--- src/rtl/calculator_top.sv ---
// calculator_top: 8-digit unsigned decimal calculator driven by 4-bit keypad
// commands. Supports add, subtract and shift-add multiply, and drives eight
// seven-segment digits plus a 2-bit status word.
module calculator_top #(
  parameter int NDIG = 8,
  parameter int W    = 27
) (
  input  logic                  clock,
  input  logic                  reset,
  input  logic [3:0]            cmd,
  output logic [NDIG-1:0][6:0]  displays,
  output logic [1:0]            status,
  output logic [2:0]            EA,
  output logic [2:0]            PE
);

  typedef enum logic [2:0] {
    OP1    = 3'd0,
    OP2    = 3'd1,
    CALC   = 3'd2,
    RESULT = 3'd3,
    ERROR  = 3'd4
  } stateE;

  typedef enum logic [1:0] {
    OP_ADD = 2'd0,
    OP_SUB = 2'd1,
    OP_MUL = 2'd2
  } opE;

  function automatic logic [63:0] pow10(input int n);
    logic [63:0] p;
    p = 64'd1;
    for (int i = 0; i < n; i++) p = p * 64'd10;
    return p;
  endfunction

  localparam int              CW       = $clog2(W);
  localparam logic [W-1:0]    LIMIT    = W'(pow10(NDIG - 1));
  localparam logic [2*W-1:0]  MAXW     = (2*W)'(pow10(NDIG) - 64'd1);
  localparam logic [W-1:0]    TEN      = W'(10);
  localparam logic [CW-1:0]   CNT_ONE  = CW'(1);
  localparam logic [CW-1:0]   CNT_LAST = CW'(W - 1);
  localparam logic [3:0]      CMD_NOP  = 4'hD;

  stateE            state_q, state_d;
  opE               op_q, op_d, cmdOp;
  logic [3:0]       prevCmd_q;
  logic [W-1:0]     op1_q, op1_d, op2_q, op2_d, result_q, result_d;
  logic [2*W-1:0]   acc_q, acc_d, mcand_q, mcand_d, accNext, sumWide;
  logic [W-1:0]     mplier_q, mplier_d;
  logic [CW-1:0]    cnt_q, cnt_d;
  logic             accept, isDigit, isOp, isEq, isBs;
  logic [W-1:0]     dispVal;
  logic [4*NDIG-1:0] bcd;

  // Append a decimal digit to a binary value: v*10 + d.
  function automatic logic [W-1:0] appendDigit(input logic [W-1:0] v, input logic [3:0] d);
    return (v << 3) + (v << 1) + {{(W-4){1'b0}}, d};
  endfunction

  // Double-dabble binary-to-BCD conversion, fully combinational.
  function automatic logic [4*NDIG-1:0] toBcd(input logic [W-1:0] v);
    logic [4*NDIG-1:0] b;
    b = '0;
    for (int i = W - 1; i >= 0; i--) begin
      for (int d = 0; d < NDIG; d++) begin
        if (b[4*d +: 4] >= 4'd5) b[4*d +: 4] = b[4*d +: 4] + 4'd3;
      end
      b = {b[4*NDIG-2:0], v[i]};
    end
    return b;
  endfunction

  function automatic logic [6:0] seg7(input logic [3:0] d);
    case (d)
      4'd0: return 7'b0111111;
      4'd1: return 7'b0000110;
      4'd2: return 7'b1011011;
      4'd3: return 7'b1001111;
      4'd4: return 7'b1100110;
      4'd5: return 7'b1101101;
      4'd6: return 7'b1111101;
      4'd7: return 7'b0000111;
      4'd8: return 7'b1111111;
      4'd9: return 7'b1101111;
      default: return 7'b0000000;
    endcase
  endfunction

  assign accept  = (cmd != prevCmd_q);
  assign isDigit = (cmd <= 4'd9);
  assign isOp    = (cmd == 4'hA) || (cmd == 4'hB) || (cmd == 4'hC);
  assign isEq    = (cmd == 4'hE);
  assign isBs    = (cmd == 4'hF);
  assign cmdOp   = (cmd == 4'hA) ? OP_ADD : ((cmd == 4'hB) ? OP_SUB : OP_MUL);

  assign EA = state_q;
  assign PE = state_d;

  // Next-state and datapath update, only acting on newly accepted commands.
  always_comb begin
    state_d  = state_q;
    op_d     = op_q;
    op1_d    = op1_q;
    op2_d    = op2_q;
    result_d = result_q;
    acc_d    = acc_q;
    mcand_d  = mcand_q;
    mplier_d = mplier_q;
    cnt_d    = cnt_q;
    sumWide  = {{W{1'b0}}, op1_q} + {{W{1'b0}}, op2_q};
    accNext  = mplier_q[0] ? (acc_q + mcand_q) : acc_q;
    case (state_q)
      OP1: begin
        if (accept) begin
          if (isDigit) begin
            if (op1_q < LIMIT) op1_d = appendDigit(op1_q, cmd);
          end else if (isBs) begin
            op1_d = op1_q / TEN;
          end else if (isOp) begin
            op_d    = cmdOp;
            op2_d   = '0;
            state_d = OP2;
          end
        end
      end
      OP2: begin
        if (accept) begin
          if (isDigit) begin
            if (op2_q < LIMIT) op2_d = appendDigit(op2_q, cmd);
          end else if (isBs) begin
            op2_d = op2_q / TEN;
          end else if (isOp) begin
            op_d = cmdOp;
          end else if (isEq) begin
            acc_d    = '0;
            mcand_d  = {{W{1'b0}}, op1_q};
            mplier_d = op2_q;
            cnt_d    = '0;
            state_d  = CALC;
          end
        end
      end
      CALC: begin
        case (op_q)
          OP_ADD: begin
            if (sumWide > MAXW) begin
              state_d = ERROR;
            end else begin
              result_d = sumWide[W-1:0];
              state_d  = RESULT;
            end
          end
          OP_SUB: begin
            if (op2_q > op1_q) begin
              state_d = ERROR;
            end else begin
              result_d = op1_q - op2_q;
              state_d  = RESULT;
            end
          end
          default: begin
            acc_d    = accNext;
            mcand_d  = mcand_q << 1;
            mplier_d = mplier_q >> 1;
            cnt_d    = cnt_q + CNT_ONE;
            if (cnt_q == CNT_LAST) begin
              if (accNext > MAXW) begin
                state_d = ERROR;
              end else begin
                result_d = accNext[W-1:0];
                state_d  = RESULT;
              end
            end
          end
        endcase
      end
      RESULT: begin
        if (accept) begin
          if (isDigit) begin
            op1_d   = {{(W-4){1'b0}}, cmd};
            state_d = OP1;
          end else if (isOp) begin
            op1_d   = result_q;
            op_d    = cmdOp;
            op2_d   = '0;
            state_d = OP2;
          end
        end
      end
      ERROR: begin
        if (accept && isDigit) begin
          op1_d   = {{(W-4){1'b0}}, cmd};
          state_d = OP1;
        end
      end
      default: state_d = OP1;
    endcase
  end

  // State and datapath registers with asynchronous active-low reset.
  always_ff @(posedge clock or negedge reset) begin
    if (!reset) begin
      state_q   <= OP1;
      op_q      <= OP_ADD;
      prevCmd_q <= CMD_NOP;
      op1_q     <= '0;
      op2_q     <= '0;
      result_q  <= '0;
      acc_q     <= '0;
      mcand_q   <= '0;
      mplier_q  <= '0;
      cnt_q     <= '0;
    end else begin
      state_q   <= state_d;
      op_q      <= op_d;
      prevCmd_q <= cmd;
      op1_q     <= op1_d;
      op2_q     <= op2_d;
      result_q  <= result_d;
      acc_q     <= acc_d;
      mcand_q   <= mcand_d;
      mplier_q  <= mplier_d;
      cnt_q     <= cnt_d;
    end
  end

  // Pick the value to show; CALC keeps showing op2, which it never modifies.
  always_comb begin
    case (state_q)
      OP1:          dispVal = op1_q;
      RESULT:       dispVal = result_q;
      default:      dispVal = op2_q;
    endcase
    bcd = toBcd(dispVal);
  end

  // Segment drive with leading-zero blanking, or a lone "E" on error.
  always_comb begin
    logic leading;
    leading  = 1'b1;
    displays = '0;
    if (state_q == ERROR) begin
      displays[0] = 7'b1111001;
    end else begin
      for (int d = NDIG - 1; d >= 0; d--) begin
        if (d != 0 && leading && bcd[4*d +: 4] == 4'd0) begin
          displays[d] = 7'b0000000;
        end else begin
          leading     = 1'b0;
          displays[d] = seg7(bcd[4*d +: 4]);
        end
      end
    end
  end

  // Status word decoded from the registered state.
  always_comb begin
    case (state_q)
      CALC:    status = 2'b01;
      RESULT:  status = 2'b10;
      ERROR:   status = 2'b11;
      default: status = 2'b00;
    endcase
  end

endmodule

--- config.mk ---
export PLATFORM = ihp-sg13g2
export DESIGN_NAME = calculator_top
export DESIGN_NICKNAME = d
export VERILOG_FILES = /design/src/rtl/calculator_top.sv
export SDC_FILE = /design/constraint.sdc
export NUM_CORES = 2
export LEC_CHECK = 0
export BUFFER_PORTS_ARGS = -buffer_cell sg13g2_buf_4
export CORE_ASPECT_RATIO = 1.2
export CORE_MARGIN = 17
export CORE_UTILIZATION = 40
export CTS_CLUSTER_DIAMETER = 150
export CTS_CLUSTER_SIZE = 5
export DETAILED_ROUTE_END_ITERATION = 8
export PLACE_DENSITY = 0.56
export SLEW_MARGIN = 0
export SYNTH_ARGS = -nofsm -noshare
export SYNTH_HDL_FRONTEND = slang
export SYNTH_SLANG_ARGS = --single-unit
--- constraint.sdc ---
create_clock -name clock -period 19.9 [get_ports clock]
set_clock_uncertainty 0.1 [all_clocks]
set_input_delay 3.98 -clock clock [delete_from_list [all_inputs] [get_ports clock]]
set_output_delay 3.98 -clock clock [all_outputs]
set_load 0.02 [all_outputs]
Word level (Yosys, flattened, before mapping) --
Memories as Yosys holds them, arrays and structs flattened. Cells that the tools add are included.
Cells by class: equality and inequality tests 35, div/mod/pow operators 2, multiplexer cells 212, magnitude comparators 114, add/sub/neg operators 116, reductions and logical operators 30
Operator list (number):
- 27-bit two-way mux | 28
- 54-bit two-way mux | 13
- 4-bit two-way mux | 105
- 4-bit by 3-bit greater-or-equal comparator with 1-bit output (second input constant) | 100
- 4-bit by 2-bit adder with 4-bit output (second input constant) | 98
- 54-bit case mux with 2 select lines | 2
- 27-bit case mux with 2 select lines | 3
- 27-bit case mux with 3 select lines | 2
- 3-bit two-way mux | 19
- 7-bit two-way mux | 8
- 27-bit adder | 2
- 27-bit by 4-bit adder with 27-bit output | 2
- 54-bit adder | 1
- 27-bit by 4-bit divider with 27-bit output (second input constant) | 2
- 54-bit by 27-bit > comparator with 1-bit output (second input constant) | 1
- 27-bit by 24-bit less-than comparator with 1-bit output (second input constant) | 2
- 49-bit two-way mux | 1
- 2-bit inequality test (second input constant) | 16
- 5-bit two-way mux | 6
- 27-bit by 27-bit adder with 28-bit output | 1
- 3-bit by 2-bit adder with 4-bit output (second input constant) | 7
- 28-bit by 27-bit > comparator with 1-bit output (second input constant) | 1
- 4-bit zero test | 7
- 27-bit > comparator | 1
- 33 further kinds | 81
Word-level totals: output and inout bits 64, memories kept 8, bits in registers 230, word-level logic and storage cells 527, bits in read-only memories 896
Memories:
- (no name shown) | depth 16, width 7, rd ports 1, clocked after memory_dff 0, wr ports 0, line 76 | case (d)
- (no name shown) | depth 16, width 7, rd ports 1, clocked after memory_dff 0, wr ports 0, line 76
- (no name shown) | depth 16, width 7, rd ports 1, clocked after memory_dff 0, wr ports 0, line 76
- (no name shown) | depth 16, width 7, rd ports 1, clocked after memory_dff 0, wr ports 0, line 76
- (no name shown) | depth 16, width 7, rd ports 1, clocked after memory_dff 0, wr ports 0, line 76
- (no name shown) | depth 16, width 7, rd ports 1, clocked after memory_dff 0, wr ports 0, line 76
- 2 more memories

Depth between registers and ports, before layout --
depth after elaboration 71, mapped depth 74, depth with buffers taken out 42

Worst setup path after synthesis --
No wires, ideal clock.
path kind register -> output, start register state_q[0] (netlist: EA[0]), end output displays[24] in the netlist's numbering, slack 8338 ps, path buffers 28, cell stages (with the launch flop) 71, arrival 7482 ps, cell sequence dfrbpq_1 > buf_8 > buf_16 > buf_16 > nor2b_1 > o21ai_1 > and3_2 > buf_8 > buf_16 > nand4_1 > a21oi_2 > or3_1 > buf_8 > o21ai_1 > a221oi_1 > buf_4 > a21o_1 > buf_8 > (+35 left out) > a221oi_1 > buf_4 > a21o_1 > buf_8 > a21oi_2 > buf_4 > o21ai_1 > buf_2 > a21o_2 > buf_8 > a22oi_1 > or4_1 > nand2_1 > a221oi_1 > buf_4 > and3_2 > buf_8 > nor4_1
RTL lines:
- start: declaration | line 46 | stateE state_q, state_d;
- start signal: assignment | line 216 | state_q <= state_d;
- end: declaration | line 11 | output logic [NDIG-1:0][6:0] displays,

==> out/metrics.yaml <==
critPathBufInv: 8
drive_gt1_share_pct: 3.469
crit_path_max_fanout: 8
finalCriticalPeriod_ns: 15.28
wirelength_um: 183700
crit_path_end_kind: "output port"
synth_area_mm2: 0.07672
dp_hpwl_um: 147800
synth_seq_cells: 230
slew_headroom_pct: 58.40
timing.rr.start: "op2_q[25]"
regArea_mm2: 0.01127
start_util_pct: 40.33
fp-row-count: 126
grt_max_degree: 9
n_tap_cell: 0
drv_fanout: 0
hp-start: "mplier_q[22]"
num_io_pins: 70
hold_viol_final: 0
grt_pass1_wl_um: 287200
drt.antenna.violating_nets: 0
r2r_cells: 47
cts_max_level: 3
grt_setup_unrepaired: "no"
post_drt_wl_per_cell_um: 27.82
avgSynthCellArea_um2: 11.12
crit_family: "compound AO/OA/AOI/OAI gates"
die_x_um: 433.8
synth_cell_types: 42
drv_slew: 0
cts_root_buffer: "buf_16"
ctsHoldBuffers: 0
crit_arrival_ns: 11.20
start_kind: "flop"
dieArea_mm2: 0.2229
diodes: 0
yosys_warnings: 1
clock_sinks: 230
yosysSeqAreaShare_pct: 14.69
tightest_slew_ns: 1.043
max-clock-path-buffers: 3
critical_path_class: "flop to output port"
path_depth: 50
syn_nets: 6904
final_cell_mix: "814 x o21ai_1, 713 x nand2_1, 700 x nor2_1"
setup_viol: 0
outcome: "finished, final reports clean"
synth_cells: 6898
clock_latency_ns: 0.29
yosysTopAreaCell: "dfrbpq_1"
nNetsFinal: 6608
cts_tree: "done"
cpMaxStageDelayCell: "a221oi_1"
multi_input_area_mm2: 0.05389
viasPerCell: 7.177
first_global_vias: 43420
whs_path_depth: 2
route.detailed.drc: 0
synth_top_area_share_pct: 14.69
post-route-period-util_pct: 76.77
die_height_um: 513.7
path_clk_slew_ns: 0.02
fmax_ghz: 0.06545
grt_remaining_overflow: 0
fillers: 12750
drtIter0Drc: 3652
cts_resized: 0
syn_to_final_growth_pct: -2.866
cpPeakStageDelay_ns: 0.65
port_buffers: 69
drt_first_pass_iters: 5
finalSetupTns_ns: 0
path_common_cell: "a221oi_1"
gp_congestion: 0.4784
grtUsageTotal_pct: 10.27
fp.coreArea_mm2: 0.1902
hold_path.class: "flop to flop"
numCtsBuffers: 55
cts_setup_buffers: 0
maxCapViolations: 0
synth_area_leaders: "dfrbpq_1 15%, o21ai_1 9.6%, a21oi_1 7.0%, nand2_1 6.7%, nor2_1 6.6%"
final_common_cell: "o21ai_1"
antenna_found_initial: 1
crit_start: "EA[0]"
cp.required_ns: 15.82
vias: 47380
-- cell type report --
class                   count  area share (%)
multi-input cells        5402           72.32
clock buffers              57           3.470
inverters                 203           1.500
flip-flops and latches    230           15.12
repair buffers            710           7.587
-- synth_stat cells (all sizes together) --
cell type  count
or2           80
nor2         712
a221oi       248
and2         168
a21oi        622
a21o         202
nand2        724
dfrbpq       230
and3          60
xor2          83
nand4         90
buf         1063
o21ai        814
a22oi        163
nor4          85
xnor2        275
and4          25
or4           26
nand3        320
mux4           8
mux2         150
nor3         244
nand2b       143
nand3b        42
or3           36
nor2b         82
inv          203
-- logic make-up after synthesis --
family,after synthesis,synth area share [%]
and+or+nand+nor,2837,31.98
AOI/OAI and AO/OA,2049,27.54
buffers and inverters,1266,15.06
xor gates and xnor gates,358,6.774
DFF,230,14.69
muxes,158,3.950
-- flip-flops by register name, summed over array words and instances, names as in the netlist --
register   count
result_q      27
mplier_q      27
prevCmd_q      4
op2_q         27
op1_q         27
op_q           2
EA             3
mcand_q       54
acc_q         54
cnt_q          5
-- through the flow --
stage | hold WS, ns | instances | instance area [um^2] | util (%) | setup WS [ns]
3_5_place_dp | 0.1782 | 6545 | 71930 | 37.82 | 5.127
5_1_grt | 0.1999 | 6602 | 74520 | 39.18 | 3.480
4_1_cts | 0.1848 | 6602 | 74520 | 39.18 | 4.741
3_3_place_gp | 0.1740 | 6545 | 71930 | 37.82 | 5.242
2_1_floorplan | 0.1631 | 6898 | 76720 | - | 8.338
6_report | 0.1814 | 6602 | 74520 | 39.18 | 4.622
-- worst paths after layout --
kind | endpoint | slack, ns
setup / recovery | displays[12] | 4.62
hold / removal | mplier_q[22] | 0.18
setup reg to reg | op2_q[0] | 11.98
hold reg to reg | mplier_q[22] | 0.18
max in group asynchronous | mplier_q[21] | 13.86
min in group asynchronous | mcand_q[3] | 3.79
-- worst min-delay path: stages, from the launching register on --
cell	delay, ns
dfrbpq_1	0.17
nand2_1	0.03
o21ai_1	0.04
-- layer usage --
layer,up-vias,wire length [um],GRT usage (%)
Metal3,1858,72420,14.13
Metal5,-,121,0
Metal1,23280,-,-
Metal4,19,12110,0.3376
Metal2,22230,99040,28.02
Power is not shown: default switching activity piles up to over one toggle a cycle in this logic, so the estimate is an artifact.
